[src/rtl/heroe_pkg.sv]
// rtl/heroe_pkg.sv - shared game-state encoding and 7-segment constants
package heroe_pkg;

  // Game states shared with puntaje and the main FSM.
  localparam logic [2:0] OFF  = 3'd0;
  localparam logic [2:0] WLCM = 3'd1;
  localparam logic [2:0] CH   = 3'd2;
  localparam logic [2:0] GAME = 3'd3;
  localparam logic [2:0] WL   = 3'd4;
  localparam logic [2:0] PA   = 3'd5;

  // gfedcba pattern for the digit zero.
  localparam logic [6:0] SEG_ZERO = 7'b0111111;

  // One-hot digit enable for a scan index (0 hundreds, 1 tens, 2 ones).
  function automatic logic [2:0] digit_onehot(input logic [1:0] idx);
    return 3'b001 << idx;
  endfunction

endpackage

[src/rtl/tick_gen.sv]
// rtl/tick_gen.sv - free-running modulo-DIV counter with wrap tick
// Ports:
//   clk  - system clock
//   rst  - synchronous active-high clear of the count
//   tick - high during the cycle where cnt == DIV-1 (count wraps on that edge)
//   cnt  - current count, 0..DIV-1
module tick_gen #(
  parameter int DIV = 8,
  parameter int W   = (DIV > 1) ? $clog2(DIV) : 1
) (
  input  logic         clk,
  input  logic         rst,
  output logic         tick,
  output logic [W-1:0] cnt
);

  localparam logic [W-1:0] LAST = W'(DIV - 1);

  assign tick = (cnt == LAST);

  always_ff @(posedge clk) begin
    if (rst) begin
      cnt <= '0;
    end else if (tick) begin
      cnt <= '0;
    end else begin
      cnt <= cnt + W'(1);
    end
  end

endmodule

[src/rtl/display_scan.sv]
// rtl/display_scan.sv - three-digit multiplexed 7-segment score driver
// Ports:
//   clk             - system clock
//   rst             - synchronous active-high reset
//   display_puntaje - {ones, tens, hundreds} gfedcba patterns, 7 bits each
//   presente        - game state (heroe_pkg encoding)
//   seg             - registered segment bus for the active digit
//   dig_en          - registered one-hot digit enable, [0] hundreds .. [2] ones
module display_scan
  import heroe_pkg::*;
#(
  parameter int SCAN_DIV   = 27000,
  parameter int DEAD       = 2700,
  parameter int BLINK_DIV  = 13500000,
  parameter bit ACTIVE_LOW = 1'b0
) (
  input  logic        clk,
  input  logic        rst,
  input  logic [20:0] display_puntaje,
  input  logic [2:0]  presente,
  output logic [6:0]  seg,
  output logic [2:0]  dig_en
);

  localparam int SW = $clog2(SCAN_DIV);
  localparam int BW = (BLINK_DIV > 1) ? $clog2(BLINK_DIV) : 1;
  localparam logic [SW-1:0] DEAD_C = SW'(DEAD);

  logic [SW-1:0] slot_cnt;
  logic          slot_tick;
  logic [BW-1:0] blink_cnt_unused;  // only the wrap tick matters for blink
  logic          blink_tick;
  logic          blink_rst;
  logic          blk;
  logic [1:0]    idx;
  logic [20:0]   snap;
  logic          load_pend;
  logic          visible;
  logic          h_blank;
  logic          t_blank;
  logic [6:0]    digit_pat;
  logic [6:0]    seg_r;
  logic [2:0]    dig_r;

  tick_gen #(.DIV(SCAN_DIV), .W(SW)) u_slot (
    .clk  (clk),
    .rst  (rst),
    .tick (slot_tick),
    .cnt  (slot_cnt)
  );

  // Holding the blink counter clear outside WL makes every WL entry start
  // with a full visible half-period.
  assign blink_rst = rst | (presente != WL);

  tick_gen #(.DIV(BLINK_DIV), .W(BW)) u_blink (
    .clk  (clk),
    .rst  (blink_rst),
    .tick (blink_tick),
    .cnt  (blink_cnt_unused)
  );

  always_ff @(posedge clk) begin
    if (blink_rst) begin
      blk <= 1'b1;
    end else if (blink_tick) begin
      blk <= ~blk;
    end
  end

  // Digit index and per-frame snapshot. load_pend grabs the score on the
  // first cycle out of reset so the first frame is not stuck on zeros.
  always_ff @(posedge clk) begin
    if (rst) begin
      idx       <= 2'd0;
      snap      <= '0;
      load_pend <= 1'b1;
    end else begin
      load_pend <= 1'b0;
      if (slot_tick) begin
        idx <= (idx == 2'd2) ? 2'd0 : idx + 2'd1;
      end
      if (load_pend || (slot_tick && idx == 2'd2)) begin
        snap <= display_puntaje;
      end
    end
  end

  assign h_blank = (snap[6:0] == SEG_ZERO);
  assign t_blank = h_blank && (snap[13:7] == SEG_ZERO);

  always_comb begin
    digit_pat = snap[20:14];
    case (idx)
      2'd0:    digit_pat = h_blank ? 7'd0 : snap[6:0];
      2'd1:    digit_pat = t_blank ? 7'd0 : snap[13:7];
      default: digit_pat = snap[20:14];
    endcase
  end

  always_comb begin
    visible = 1'b0;
    case (presente)
      WLCM, CH, GAME, PA: visible = 1'b1;
      WL:                 visible = blk;
      default:            visible = 1'b0;
    endcase
  end

  // seg leads dig_en: the pattern settles during the dead time before the
  // digit is enabled, which keeps the previous digit from ghosting.
  always_ff @(posedge clk) begin
    if (rst || !visible) begin
      seg_r <= '0;
      dig_r <= '0;
    end else begin
      seg_r <= digit_pat;
      dig_r <= (slot_cnt < DEAD_C) ? 3'b000 : digit_onehot(idx);
    end
  end

  assign seg    = ACTIVE_LOW ? ~seg_r : seg_r;
  assign dig_en = ACTIVE_LOW ? ~dig_r : dig_r;

endmodule

[config.mk]
export PLATFORM = ihp-sg13g2
export DESIGN_NAME = display_scan
export DESIGN_NICKNAME = d
export VERILOG_FILES = /design/src/rtl/heroe_pkg.sv /design/src/rtl/tick_gen.sv /design/src/rtl/display_scan.sv
export SDC_FILE = /design/constraint.sdc
export NUM_CORES = 1
export LEC_CHECK = 0
export ABC_AREA = 1
export ABC_CLOCK_PERIOD_IN_PS = 2700
export BUFFER_PORTS_ARGS = -buffer_cell sg13g2_buf_2
export CAP_MARGIN = 15
export CORE_MARGIN = 30
export CORE_UTILIZATION = 25
export CTS_CLUSTER_SIZE = 6
export DETAILED_ROUTE_END_ITERATION = 10
export GPL_TIMING_DRIVEN = 1
export PLACE_DENSITY = 0.41
export SLEW_MARGIN = 20
export SYNTH_ARGS = -nofsm -noshare
export SYNTH_HDL_FRONTEND = slang
export SYNTH_HIERARCHICAL = 1
export SYNTH_SLANG_ARGS = --single-unit
export TNS_END_PERCENT = 1
[constraint.sdc]
create_clock -name clk -period 2.7 [get_ports clk]
set_input_delay 0.135 -clock clk [delete_from_list [all_inputs] [get_ports clk]]
set_output_delay 0.135 -clock clk [all_outputs]
set_load 0.05 [all_outputs]
# --- Word level (Yosys, flattened, before mapping) ---
# Cells that the tools add are included.
word_totals:
  regBits: 74
  wordCells: 43
  input_bits: 26
classes:
  mux: 6
  n_reduce_logical: 10
  shift: 1
  bitwise_logic: 2
  eq_ne: 12
  addsub: 3
  magnitude_cmp: 1
ops:
  columns: ["operator", "count"]
  rows:
  - ["24-bit by 1-bit adder with 24-bit output (second input constant)", 1]
  - ["24-bit equality test (second input constant)", 1]
  - ["15-bit by 1-bit adder with 15-bit output (second input constant)", 1]
  - ["15-bit equality test (second input constant)", 1]
  - ["15-bit by 12-bit < comparator with 1-bit output (second input constant)", 1]
  - ["7-bit by 6-bit equality test with 1-bit output (second input constant)", 2]
  - ["7-bit two-way mux", 2]
  - ["7-bit case mux with 2 select lines", 1]
  - ["3-bit by 2-bit equality test with 1-bit output (second input constant)", 2]
  - ["3-bit equality test (second input constant)", 2]
  - ["2-bit OR reduction", 3]
  - ["4-bit OR reduction", 1]
  - ["3-bit by 1-bit equality test with 1-bit output (second input constant)", 1]
  - ["3-bit != test (second input constant)", 1]
  - ["1-bit by 2-bit << shifter with 3-bit output (first input constant)", 1]
  - ["2-bit by 1-bit adder with 2-bit output (second input constant)", 1]
  - ["2-bit by 1-bit equality test with 1-bit output (second input constant)", 1]
  - ["2-bit equality test (second input constant)", 1]
  - ["1-bit logical AND", 2]
  - ["2-bit logical NOT", 1]
  - ["1-bit logical OR", 2]
  - ["2-bit two-way mux", 1]
  - ["1-bit case mux with 2 select lines", 1]
  - ["1-bit logical NOT", 1]
  - ["other kinds (3)", 3]

# --- Depth between registers and ports, before layout ---
# Gate-level depths: netlist of the first run.
logic_depth:
  ltp_word: 6
  depth_mapped: 11
  depth_no_buf: 11

# --- By module ---
# The synthesis of the first run kept the hierarchy.
modules_own_cells:
  columns: ["mod", "cells_per_inst", "n_inst", "area_each_um2"]
  rows:
  - ["display_scan", 184, 1, 3071.5]
  - ["tick_gen (u_blink)", 131, 1, 2063.0]
  - ["tick_gen (u_slot)", 81, 1, 1284.6]

# --- Least setup slack after synthesis of the first run ---
# OpenSTA, ideal clock, no wires.
synth_timing:
  path_type: "register to register"
  start: "reg u_blink.cnt[0]"
  end: "reg u_blink.cnt[23]"
  period_less_slack_ns: 1.639
  path_slack_ns: 1.061
  t_arrival_ns: 1.519
  t_required_ns: 2.580
  setup_time_ns: 0.120
  n_path_buf: 0
  stages_incl_launch_ff: 12
  cell_sequence: "dfrbpq_1 -> nand2_2 -> nor3_2 -> nand4_1 -> nor3_2 -> nand4_1 -> nor3_2 -> nand3_1 -> nor3_2 -> nand2_2 -> nand2_1 -> nor2b_2"
synth_via:
  elab_chain_len: 2
synth_lines:
  columns: ["element", "line_no", "text"]
  rows:
  - ["start, declared", "tick_gen.sv:14", "output logic [W-1:0] cnt"]
  - ["start signal, assigned", "tick_gen.sv:27", "cnt <= cnt + W'(1);"]
  - ["parallel branches: the longest is 2 deep, another holds 24-bit by 1-bit adder with 24-bit output", null, null]
# Parallel ways; which one is timed is not known.
# A chain may end at the register's enable or synchronous reset.

# --- Worst setup path after layout of the first run ---
layout_timing:
  start: "reg u_blink.cnt[0]"
  end: "reg u_blink.cnt[21]"
# The elaborated chain is that of the path after synthesis.

==> results of run 1 <==
## worst register-to-register path, stage by stage, from the launching register on
cell and delay (ns):
dfrbpq_1 0.20, nand2_2 0.07, nor3_2 0.13, nand4_1 0.21, nor3_2 0.18, nand4_1 0.21, nor3_2 0.16, nand3_1 0.17
nor3_2 0.25, nand2_2 0.10, nand2b_2 0.04, nor2b_2 0.09
## worst max-delay path by stage
stage / startpoint / endpoint / slack [ns] / cells past startpoint
detailed placement: u_blink/cnt[0] / u_blink/cnt[21] / 0.75 / 11
global route: u_blink/cnt[0] / u_blink/cnt[23] / 0.53 / 11
floorplan: u_blink/cnt[0] / u_blink/cnt[23] / 1.06 / 11
global placement: u_slot/cnt[0] / snap[1] / 0.83 / 9
finish: u_blink/cnt[0] / u_blink/cnt[21] / 0.78 / 11
CTS: u_blink/cnt[0] / u_blink/cnt[21] / 0.75 / 11
## power by group through the flow
| stage | clock network, W | logic (W) | registers [W] |
|---|---|---|---|
| floorplan | 0 | 0.0000536 | 0.00154 |
| global placement | 0 | 0.0000794 | 0.00154 |
| detailed placement | 0 | 0.0000800 | 0.00154 |
| CTS | 0.00130 | 0.0000962 | 0.00153 |
| global route | 0.00135 | 0.000111 | 0.00153 |
| finish | 0.00127 | 0.0000981 | 0.00153 |
## sequential cells by signal, summed over array words and instances, names as in the netlist
name	flops
idx	2
load_pend	1
snap	21
u_slot/cnt	15
blk	1
seg	7
u_blink/cnt	24
dig_en	3
## stage by stage
stage / setup slack, ns / hold slack, ns / std cells
after global placement: 0.832 / 0.257 / 506
after CTS: 0.751 / 0.00428 / 547
after detailed placement: 0.753 / 0.259 / 506
after floorplan: 1.06 / 0.167 / 467
after global routing: 0.527 / 0.0151 / 549
final: 0.783 / 0.0179 / 549
## metal layers
| layer | GRT usage, % | share of wire, % | up-vias |
|---|---|---|---|
| Metal5 | 0 | 0 | - |
| Metal4 | 0 | 0.19 | 0 |
| Metal3 | 5.55 | 43 | 12 |
| Metal2 | 8.23 | 56 | 1139 |
| Metal1 | - | - | 1565 |
## cells in the final DEF (no fill, tap or decap), types with 8 or more instances in the layout
cell,Yosys,layout
nor3_1,31,31
buf_16,2,16
dlygate4sd3_1,0,20
nor2b_1,12,12
tiehi,3,74
dfrbpq_1,74,74
nor3_2,8,8
nor2_1,48,48
o21ai_1,26,26
buf_2,2,35
buf_1,3,15
inv_1,63,69
nand3_1,11,11
nand2_1,34,34
a21oi_1,34,34
## area by class of cell
type                            count  area (um2)  share of cell area [%]
Inverter                           67         372                    4.51
Multi-Input combinational cell    241        2180                    26.5
Sequential cell                    74        3630                    43.9
Clock buffer                       17         749                    9.08
Timing Repair Buffer               70         753                    9.12
Clock inverter                      6        32.7                   0.396
Tie cell                           74         537                    6.51
## kinds of logic after synthesis
group / count (synthesis) / synth area share [%]
buffers and inverters: 78 / 9.16
other: 3 / 0.339
and+or+nand+nor: 171 / 23.7
AOI/OAI and AO/OA: 68 / 9.86
DFF: 74 / 56.5
xor gates and xnor gates: 2 / 0.452
## repair_timing
action / CTS / global route
hold buffers: 18 / 2
endpoints found under the setup margin: 0 / 0
hold endpoints to repair: 18 / 2
## synthesized netlist by cell type, drive strengths merged
cell type  count
a21o           1
a21oi         34
a22oi          7
buf           11
dfrbpq        74
inv           67
nand2         39
nand2b         5
nand3         11
nand3b         2
nand4          7
nor2          49
nor2b         16
nor3          39
nor4           3
o21ai         26
tiehi          3
xnor2          1
xor2           1
==> flow_summary.json, run 1 <==
{
  "post-route-util_pct": 32.5,
  "maxSlewViolCount": 0,
  "rrSetupSlack_ns": 0.78,
  "overflow": 0,
  "cp_top_family": "simple AND/OR/NAND/NOR gates",
  "cp_common_cell": "nor3_2",
  "metal3_length_mm": 4.92,
  "cp_cell_sequence": "nand2_2 -> nor3_2 -> nand4_1 -> nor3_2 -> nand4_1 -> nor3_2 -> nand3_1 -> nor3_2 -> nand2_2 -> nand2b_2 -> nor2b_2",
  "period_needed_ns": 1.92,
  "critPathSlowestCell": "nor3_2",
  "grt_pass1_wl_mm": 18.2,
  "fin_area_um2": 8250,
  "core.rowCount": 42,
  "gp_congestion": 0.503,
  "power.share.sequential_pct": 52.7,
  "power_leakage_nw": 1110,
  "grt_max_degree": 17,
  "min_path_cells": 3,
  "ys_warn_count": 5,
  "area_growth_pct": 28.6,
  "ys_seq_area_share_pct": 56.5,
  "htreeDepth": 4,
  "timing_hold_violations_final": 0,
  "worst_pin_slew_ns": 0.523,
  "switching_share_pct": 15.3,
  "clk_latency_ns": 0.30,
  "hp-start": "display_puntaje[10]",
  "port_buffers": 35,
  "nFillCells": 1688,
  "violations": "max-fanout violations",
  "setup_viol_count_final": 0,
  "synth_largest_area_cell": "dfrbpq_1",
  "arrival_ns": 2.09,
  "wl_metal2_mm": 6.37,
  "drc_errors": 0,
  "fp.dieArea_um2": 48500,
  "wl_metal4_um": 21,
  "coreArea_um2": 25400,
  "tritoncts": "done",
  "cts_buffers": 17,
  "drt_iter0_drc": 112,
  "max_slew_margin_pct": 79.2,
  "drv_fanout": 1,
  "ctsRootBufferMaster": "buf_8",
  "drt_wl_total_mm": 11.3,
  "numClockSinks": 74,
  "die_width_um": 220,
  "syn_area_um2": 6420,
  "avgSynthCellArea_um2": 16.2,
  "wl_per_cell_um": 20.6,
  "nWellTaps": 0,
  "power.share.combinational_pct": 3.4,
  "power_w": 0.00289,
  "rsz0062_at_grt": "false",
  "max_freq_mhz": 522,
  "internal_power_w": 0.00245,
  "place_area_um2": 7150,
  "critPathMaxFanout": 7,
  "ios": 36,
  "fp.dieH_um": 220,
  "cp-end-kind": "flip-flop",
  "ant_nets": 0,
  "dp_hpwl_mm": 8.75,
  "fin_tns_setup_ns": 0,
  "fin_nets": 571,
  "syn_inst": 396,
  "firstDrtPassIters": 4,
  "grt_usage_pct": 3.38,
  "min_path_type": "input port to flip-flop",
  "post_cts_resized": 0,
  "finalClockSkew_ns": 0.0112,
  "antenna_found_initial": 0,
  "status": "finished, violations left",
  "cpPeakStageDelay_ns": 0.25,
  "critPathKind": "flip-flop to flip-flop",
  "cts_buffer_depth": 2,
  "critPathBufInv": 0,
  "whs_endpoint": "snap[10]",
  "rr_startpoint": "u_blink/cnt[0]",
  "synth_top_area_share_pct": 56.5,
  "power.switching_w": 0.000444,
  "drive_gt1_share_pct": 13.8,
  "rr_worst_depth": 11,
  "clkSlewWorstSetupHoldPaths_ns": 0.03,
  "final.period_utilization_pct": 71.0,
  "postCtsSetupBuffers": 0,
  "ir_drop_uv": 3710,
  "n_antenna_cell": 0,
  "drv_cap": 0,
  "first_global_vias": 2988,
  "synthTopCellsByArea": "dfrbpq_1 (56%), nor2_1 (5.4%), inv_1 (5.3%)",
  "vias": 2716,
  "clkPwrFrac_pct": 43.9,
  "synth_cell_type_count": 29,
  "drt-vias-per-instance": 4.95,
  "cp.required_ns": 2.87,
  "initial_core_util_pct": 25.3,
  "ys_seq_elements": 74,
  "critPathLaunchType": "flip-flop",
  "worstReg2RegEnd": "u_blink/cnt[21]",
  "power.density_nw_per_um2": 351
}
Power figures use the tool's default switching activity.
==> run 2, diff against run 1 <==
--- a/config.mk
+++ b/config.mk
@@ -5,8 +5,8 @@
 export SDC_FILE = /design/constraint.sdc
 export NUM_CORES = 1
 export LEC_CHECK = 0
-export ABC_AREA = 1
-export ABC_CLOCK_PERIOD_IN_PS = 2700
+export ABC_AREA = 0
+export ABC_CLOCK_PERIOD_IN_PS = 1600
 export BUFFER_PORTS_ARGS = -buffer_cell sg13g2_buf_2
 export CAP_MARGIN = 15
 export CORE_MARGIN = 30
@@ -14,7 +14,7 @@
 export CTS_CLUSTER_SIZE = 6
 export DETAILED_ROUTE_END_ITERATION = 10
 export GPL_TIMING_DRIVEN = 1
-export PLACE_DENSITY = 0.41
+export PLACE_DENSITY = 0.42
 export SLEW_MARGIN = 20
 export SYNTH_ARGS = -nofsm -noshare
 export SYNTH_HDL_FRONTEND = slang
==> constraint.sdc (replaced) <==
create_clock -name clk -period 1.6 [get_ports clk]
set_input_delay 0.08 -clock clk [delete_from_list [all_inputs] [get_ports clk]]
set_output_delay 0.08 -clock clk [all_outputs]
set_load 0.05 [all_outputs]
==> run 2 against run 1 <==
  * Critical endpoint is now snap[17]
  * Hold slack better by 0.054 ns
  * Sequential share of layout area down 2.0 points
  * The run still ends with max-fanout violations unresolved
  * Design area up 4.7%
  * Non-clock buffer count up 14
  * Clock skew up 0.011 ns
  * Synthesized cell count down 0.76%
  * Highest routed layer unchanged
==> flow_summary.json, run 2 <==
{
  "clkSlewWorstSetupHoldPaths_ns": 0.03,
  "yosys_most_used_dff": "dfrbpq_1",
  "clk_latency_ns": 0.31,
  "initial_core_util_pct": 25.3,
  "max_slew_margin_pct": 87.4,
  "cpPeakStageDelay_ns": 0.25,
  "max_freq_mhz": 703,
  "ios": 36,
  "synth_largest_area_cell": "dfrbpq_1",
  "timing_hold_violations_final": 0,
  "tritoncts": "done",
  "critPathSlowestCell": "a21o_1",
  "postCtsSetupBuffers": 0,
  "cts_buffer_depth": 2,
  "htreeDepth": 4,
  "synth-compound-area-share_pct": 11.4,
  "drt_wl_total_mm": 12.1,
  "nFillCells": 1769,
  "fin_tns_setup_ns": 0,
  "syn_inst": 393,
  "nWellTaps": 0,
  "critPathMaxFanout": 8,
  "critPathLaunchType": "flip-flop",
  "final.period_utilization_pct": 88.9,
  "yosysMostFrequentCell": "dfrbpq_1",
  "arrival_ns": 1.61,
  "gp_congestion": 0.502,
  "synthTopCellsByArea": "dfrbpq_1 (54%), a21oi_1 (6.3%), nand2_1 (6.3%)",
  "drc_errors": 0,
  "power_leakage_nw": 1160,
  "ant_nets": 0,
  "overflow": 0,
  "regMostFlops": "u_blink/cnt",
  "rsz0062_at_grt": "false",
  "worstReg2RegEnd": "snap[17]",
  "synth-xor-area-share_pct": 5.17,
  "ctsRootBufferMaster": "buf_8",
  "grt_pass1_wl_mm": 19.4,
  "antenna_found_initial": 0,
  "firstDrtPassIters": 4,
  "cp_top_family": "simple AND/OR/NAND/NOR gates",
  "critPathKind": "flip-flop to flip-flop",
  "first_global_vias": 3066,
  "vias": 2994,
  "ys_seq_elements": 74,
  "wl_per_cell_um": 22.0,
  "cp_cell_sequence": "nor2b_1 -> nand4_1 -> nor3_1 -> a21o_1 -> buf_2 -> nand2_1 -> a21oi_1",
  "metal3_length_mm": 5.29,
  "min_path_cells": 4,
  "area_growth_pct": 28.3,
  "period_needed_ns": 1.42,
  "drt_iter0_drc": 90,
  "rrSetupSlack_ns": 0.18,
  "worst_pin_slew_ns": 0.316,
  "maxSlewViolCount": 0,
  "dp.cells": 502,
  "core.rowCount": 43,
  "fp.dieArea_um2": 50200,
  "port_buffers": 35,
  "power.density_nw_per_um2": 563,
  "reg_top3": "u_blink/cnt (24), snap (21), u_slot/cnt (15)",
  "critPathBufInv": 1,
  "die_width_um": 224,
  "drt-vias-per-instance": 5.45,
  "avgSynthCellArea_um2": 17.1,
  "synthSimpleGateAreaFrac_pct": 24.5,
  "ys_seq_area_share_pct": 53.8,
  "synth_cell_type_count": 32,
  "fin_nets": 571,
  "rr_startpoint": "u_slot/cnt[8]",
  "min_path_type": "input port to flip-flop",
  "synthMuxAreaShare_pct": 0,
  "drive_gt1_share_pct": 10.7,
  "hp-start": "presente[0]",
  "violations": "max-fanout violations",
  "grt_usage_pct": 3.38,
  "syn_area_um2": 6730,
  "final_cells": 549,
  "coreArea_um2": 26600,
  "hold_buffers": 24,
  "status": "finished, violations left",
  "dp_hpwl_mm": 9.20,
  "whs_endpoint": "blk",
  "n_antenna_cell": 0,
  "ir_drop_uv": 10600,
  "synth_top_area_share_pct": 53.8,
  "grt_max_degree": 17,
  "cp-end-kind": "flip-flop",
  "synthTopCellsByCount": "dfrbpq_1 (74), nand2_1 (58), a21oi_1 (47)",
  "ys_warn_count": 5,
  "wl_metal2_mm": 6.68,
  "wl_metal4_um": 139,
  "largest_register_ffs": 24,
  "setup_viol_count_final": 0,
  "synth_comb_area_leader": "simple AND/OR/NAND/NOR gates",
  "numClockSinks": 74,
  "cts_buffers": 17,
  "post_cts_resized": 0,
  "drv_fanout": 1,
  "final_cell_mix": "dfrbpq_1 (74), tiehi (74), nand2_1 (58)",
  "post-route-util_pct": 32.5,
  "finalClockSkew_ns": 0.0224,
  "cp.required_ns": 1.78,
  "drv_cap": 0,
  "fp.dieH_um": 224,
  "rr_worst_depth": 7
}
[run 2: worst max-delay path by stage]
stage	startpoint	to	cells past startpoint
after floorplan	u_slot/cnt[8]	snap[1]	7
after global placement	u_blink/cnt[13]	u_blink/cnt[15]	6
after detailed placement	u_slot/cnt[4]	snap[17]	7
after CTS	u_slot/cnt[8]	snap[17]	7
after global routing	u_slot/cnt[8]	snap[5]	7
final	u_slot/cnt[8]	snap[17]	7
[run 2: stage by stage]
| step | cell area (um2) | power (W) | setup WS [ns] | hold WS [ns] |
|---|---|---|---|---|
| finish | 8640 | 0.00487 | 0.177 | 0.0716 |
| global route | 8640 | 0.00503 | 0.0476 | 0.0923 |
| global placement | 7470 | 0.00272 | 0.207 | 0.260 |
| floorplan | 7250 | 0.00267 | 0.371 | 0.112 |
| detailed placement | 7470 | 0.00272 | 0.156 | 0.260 |
| CTS | 8640 | 0.00492 | 0.143 | 0.0476 |
[run 2: worst reg2reg max path: cells and delay by family, from the launching register on]
family	cells	stage delay [ns]
compound gates	2	0.33
buf+inv	1	0.17
simple gates	4	0.56
flops	1	0.23
[run 2: report_power, final]
part           internal (W)  switching [W]  total, W
Combinational     0.0000756      0.0000852  0.000161
Sequential          0.00255      0.0000193   0.00257
Clock               0.00151       0.000631   0.00214
Total               0.00413       0.000736   0.00487
[run 2: layer usage]
layer / share of wire [%] / vias to the layer above / track usage (%)
Metal1: - / 1649 / -
Metal2: 55 / 1316 / 8.38
Metal3: 44 / 29 / 5.42
Metal4: 1.1 / 0 / 0.0427
Metal5: 0 / - / 0
[run 2: final cells by class]
class | count | area [um2] | share of cell area, %
Clock inverter | 6 | 32.7 | 0.378
Timing Repair Buffer | 84 | 894 | 10.4
Clock buffer | 17 | 749 | 8.67
Inverter | 6 | 32.7 | 0.378
Sequential cell | 74 | 3630 | 41.9
Multi-Input combinational cell | 288 | 2770 | 32.1
Tie cell | 74 | 537 | 6.21
[run 2: cells by family after synthesis]
kind of cell,after synthesis
AND/OR/NAND/NOR,183
AO/OA/AOI/OAI,81
flip-flops,74
buffers and inverters,28
XOR/XNOR,24
other,3
==> run 3, diff against run 2 <==
--- a/config.mk
+++ b/config.mk
@@ -10,11 +10,11 @@
 export BUFFER_PORTS_ARGS = -buffer_cell sg13g2_buf_2
 export CAP_MARGIN = 15
 export CORE_MARGIN = 30
-export CORE_UTILIZATION = 25
+export CORE_UTILIZATION = 40
 export CTS_CLUSTER_SIZE = 6
 export DETAILED_ROUTE_END_ITERATION = 10
 export GPL_TIMING_DRIVEN = 1
-export PLACE_DENSITY = 0.42
+export PLACE_DENSITY = 0.61
 export SLEW_MARGIN = 20
 export SYNTH_ARGS = -nofsm -noshare
 export SYNTH_HDL_FRONTEND = slang
==> run 3 against run 2 <==
  * The run still ends with max-fanout violations unresolved
  * Maximum frequency is 2.0% lower
  * Worst setup slack worse by 0.029 ns
  * Via count is 3.0% higher
  * Non-clock buffer count is 2 lower
  * Count of clock-buffer cells in the layout stayed put
  * Utilization is 17 points higher
  * Critical path type unchanged
  * Largest cell class unchanged
  * Largest power group unchanged
==> flow_summary.json, run 3 (same netlist as run 2, synthesis figures left out) <==
{
  "status": "finished, violations left",
  "violations": "max-fanout violations",
  "drt_wl_total_mm": 11.7,
  "coreArea_um2": 16600,
  "power.share.combinational_pct": 4.0,
  "wl_metal2_mm": 6.52,
  "gp_congestion": 0.507,
  "rr_worst_depth": 7,
  "critPathSlowestCell": "a21o_1",
  "wl_per_cell_um": 21.3,
  "area_growth_pct": 22.8,
  "tritoncts": "done",
  "ir_drop_uv": 11400,
  "final_cell_mix": "dfrbpq_1 (74), tiehi (74), nand2_1 (58)",
  "power.switching_w": 0.000608,
  "multiInputGateArea_um2": 2770,
  "timing_hold_violations_final": 0,
  "final.period_utilization_pct": 90.7,
  "core.rowCount": 34,
  "fin_tns_setup_ns": 0,
  "worstReg2RegEnd": "snap[1]",
  "critPathLaunchType": "flip-flop",
  "switching_share_pct": 15.2,
  "initial_core_util_pct": 40.6,
  "min_path_type": "input port to flip-flop",
  "maxSlewViolCount": 0,
  "clkPwrFrac_pct": 31.7,
  "power_leakage_nw": 558,
  "place_area_um2": 7470,
  "ant_nets": 0,
  "final_cells": 547,
  "max_slew_margin_pct": 84.2,
  "numClockSinks": 74,
  "nFillCells": 962,
  "fp.dieH_um": 190,
  "fin_area_um2": 8270,
  "port_buffers": 35,
  "grt_pass1_wl_mm": 18.7,
  "cpPeakStageDelay_ns": 0.26,
  "postCtsSetupBuffers": 0,
  "wl_metal4_um": 229,
  "drt-vias-per-instance": 5.64,
  "cp_cell_sequence": "nor2b_1 -> nand4_1 -> nor3_1 -> a21o_1 -> buf_1 -> nand2_1 -> a21oi_1",
  "reg_top3": "u_blink/cnt (24), snap (21), u_slot/cnt (15)",
  "top_layer_used": "Metal4",
  "setup_viol_count_final": 0,
  "drc_errors": 0,
  "finalClockSkew_ns": 0.00897,
  "vias": 3085,
  "cp_top_family": "simple AND/OR/NAND/NOR gates",
  "seq_area_um2": 3630,
  "cp.depth": 7,
  "internal_power_w": 0.00338,
  "die_width_um": 190,
  "clkSlewWorstSetupHoldPaths_ns": 0.03,
  "power_w": 0.00399,
  "drv_fanout": 1,
  "grt_max_degree": 17,
  "period_needed_ns": 1.45,
  "rsz0062_at_grt": "false",
  "metal3_length_mm": 4.90,
  "cp.required_ns": 1.80,
  "firstDrtPassIters": 5,
  "power.share.sequential_pct": 64.2,
  "cts_buffers": 17,
  "rrSetupSlack_ns": 0.15,
  "n_antenna_cell": 0,
  "max_freq_mhz": 689,
  "rr_startpoint": "u_slot/cnt[8]",
  "crit_start": "u_slot/cnt[8]",
  "fin_nets": 569,
  "dp_hpwl_mm": 8.58,
  "first_global_vias": 3004,
  "critPathBufInv": 1,
  "fp.dieArea_um2": 36000,
  "regMostFlops": "u_blink/cnt",
  "post_cts_resized": 0,
  "overflow": 0,
  "cts_buffer_depth": 2,
  "dp.cells": 501,
  "grt_usage_pct": 4.52,
  "ctsRootBufferMaster": "buf_4",
  "drv_cap": 0,
  "critPathKind": "flip-flop to flip-flop",
  "antenna_found_initial": 0,
  "worst_pin_slew_ns": 0.396,
  "crit_end": "snap[1]",
  "holdWs_ns": 0.0272,
  "power.density_nw_per_um2": 483,
  "drive_gt1_share_pct": 10.8,
  "htreeDepth": 4,
  "largest_register_ffs": 24,
  "critPathMaxFanout": 8,
  "nWellTaps": 0,
  "arrival_ns": 1.65,
  "drt_iter0_drc": 99,
  "cp-end-kind": "flip-flop",
  "ios": 36,
  "clk_latency_ns": 0.34
}
-- run 3: cell count changes in the layout (fill, tap and decap cells not counted) --
cell	delta
buf_16	-16
buf_8	+15
buf_1	-1
buf_4	+2
buf_2	-1
dlygate4sd3_1	-1
-- run 3: what timing repair did --
| action | in CTS | in global routing |
|---|---|---|
| endpoints found under the hold margin | 22 | 0 |
| hold buffers | 23 | 0 |
| setup endpoints to repair | 0 | 0 |
-- run 3: power by group through the flow --
stage / registers (W) / logic [W] / clock network, W
5_1_grt: 0.00256 / 0.000180 / 0.00138
3_3_place_gp: 0.00259 / 0.000123 / 0
3_5_place_dp: 0.00259 / 0.000125 / 0
4_1_cts: 0.00256 / 0.000159 / 0.00131
2_1_floorplan: 0.00259 / 0.0000758 / 0
6_report: 0.00256 / 0.000161 / 0.00127
-- run 3: area by class of cell --
class / instances / area share (%)
sequential: 74 / 43.9
multi-input combinational: 288 / 33.5
timing repair buffer: 82 / 10.6
tie: 74 / 6.50
clock buffer: 17 / 4.74
clock inverter: 6 / 0.395
inverter: 6 / 0.395
-- run 3: worst min-delay path by stage --
stage / start / endpoint / slack [ns] / cells after the start
5_1_grt: presente[0] / blk / 0.03 / 4
4_1_cts: presente[0] / blk / 0.006 / 4
2_1_floorplan: rst / load_pend / 0.11 / 0
3_5_place_dp: display_puntaje[14] / snap[14] / 0.26 / 3
6_report: presente[0] / blk / 0.03 / 4
3_3_place_gp: display_puntaje[12] / snap[12] / 0.26 / 3
-- run 3: metal layers --
layer | vias up | global-route usage, %
Metal5 | - | 0
Metal4 | 0 | 0
Metal3 | 57 | 6.80
Metal2 | 1388 | 11.8
Metal1 | 1640 | -
-- run 3: worst register-to-register path, stage delays in order (launching register included) --
cell	delay (ns)
dfrbpq_1	0.23
nor2b_1	0.12
nand4_1	0.15
nor3_1	0.20
a21o_1	0.26
buf_1	0.19
nand2_1	0.08
a21oi_1	0.09
-- run 3: metrics by stage --
step | setup WS (ns) | utilization [%]
2_1_floorplan | 0.371 | -
3_3_place_gp | 0.216 | 45.0
3_5_place_dp | 0.169 | 45.0
4_1_cts | 0.159 | 49.8
5_1_grt | 0.00834 | 49.8
6_report | 0.148 | 49.8
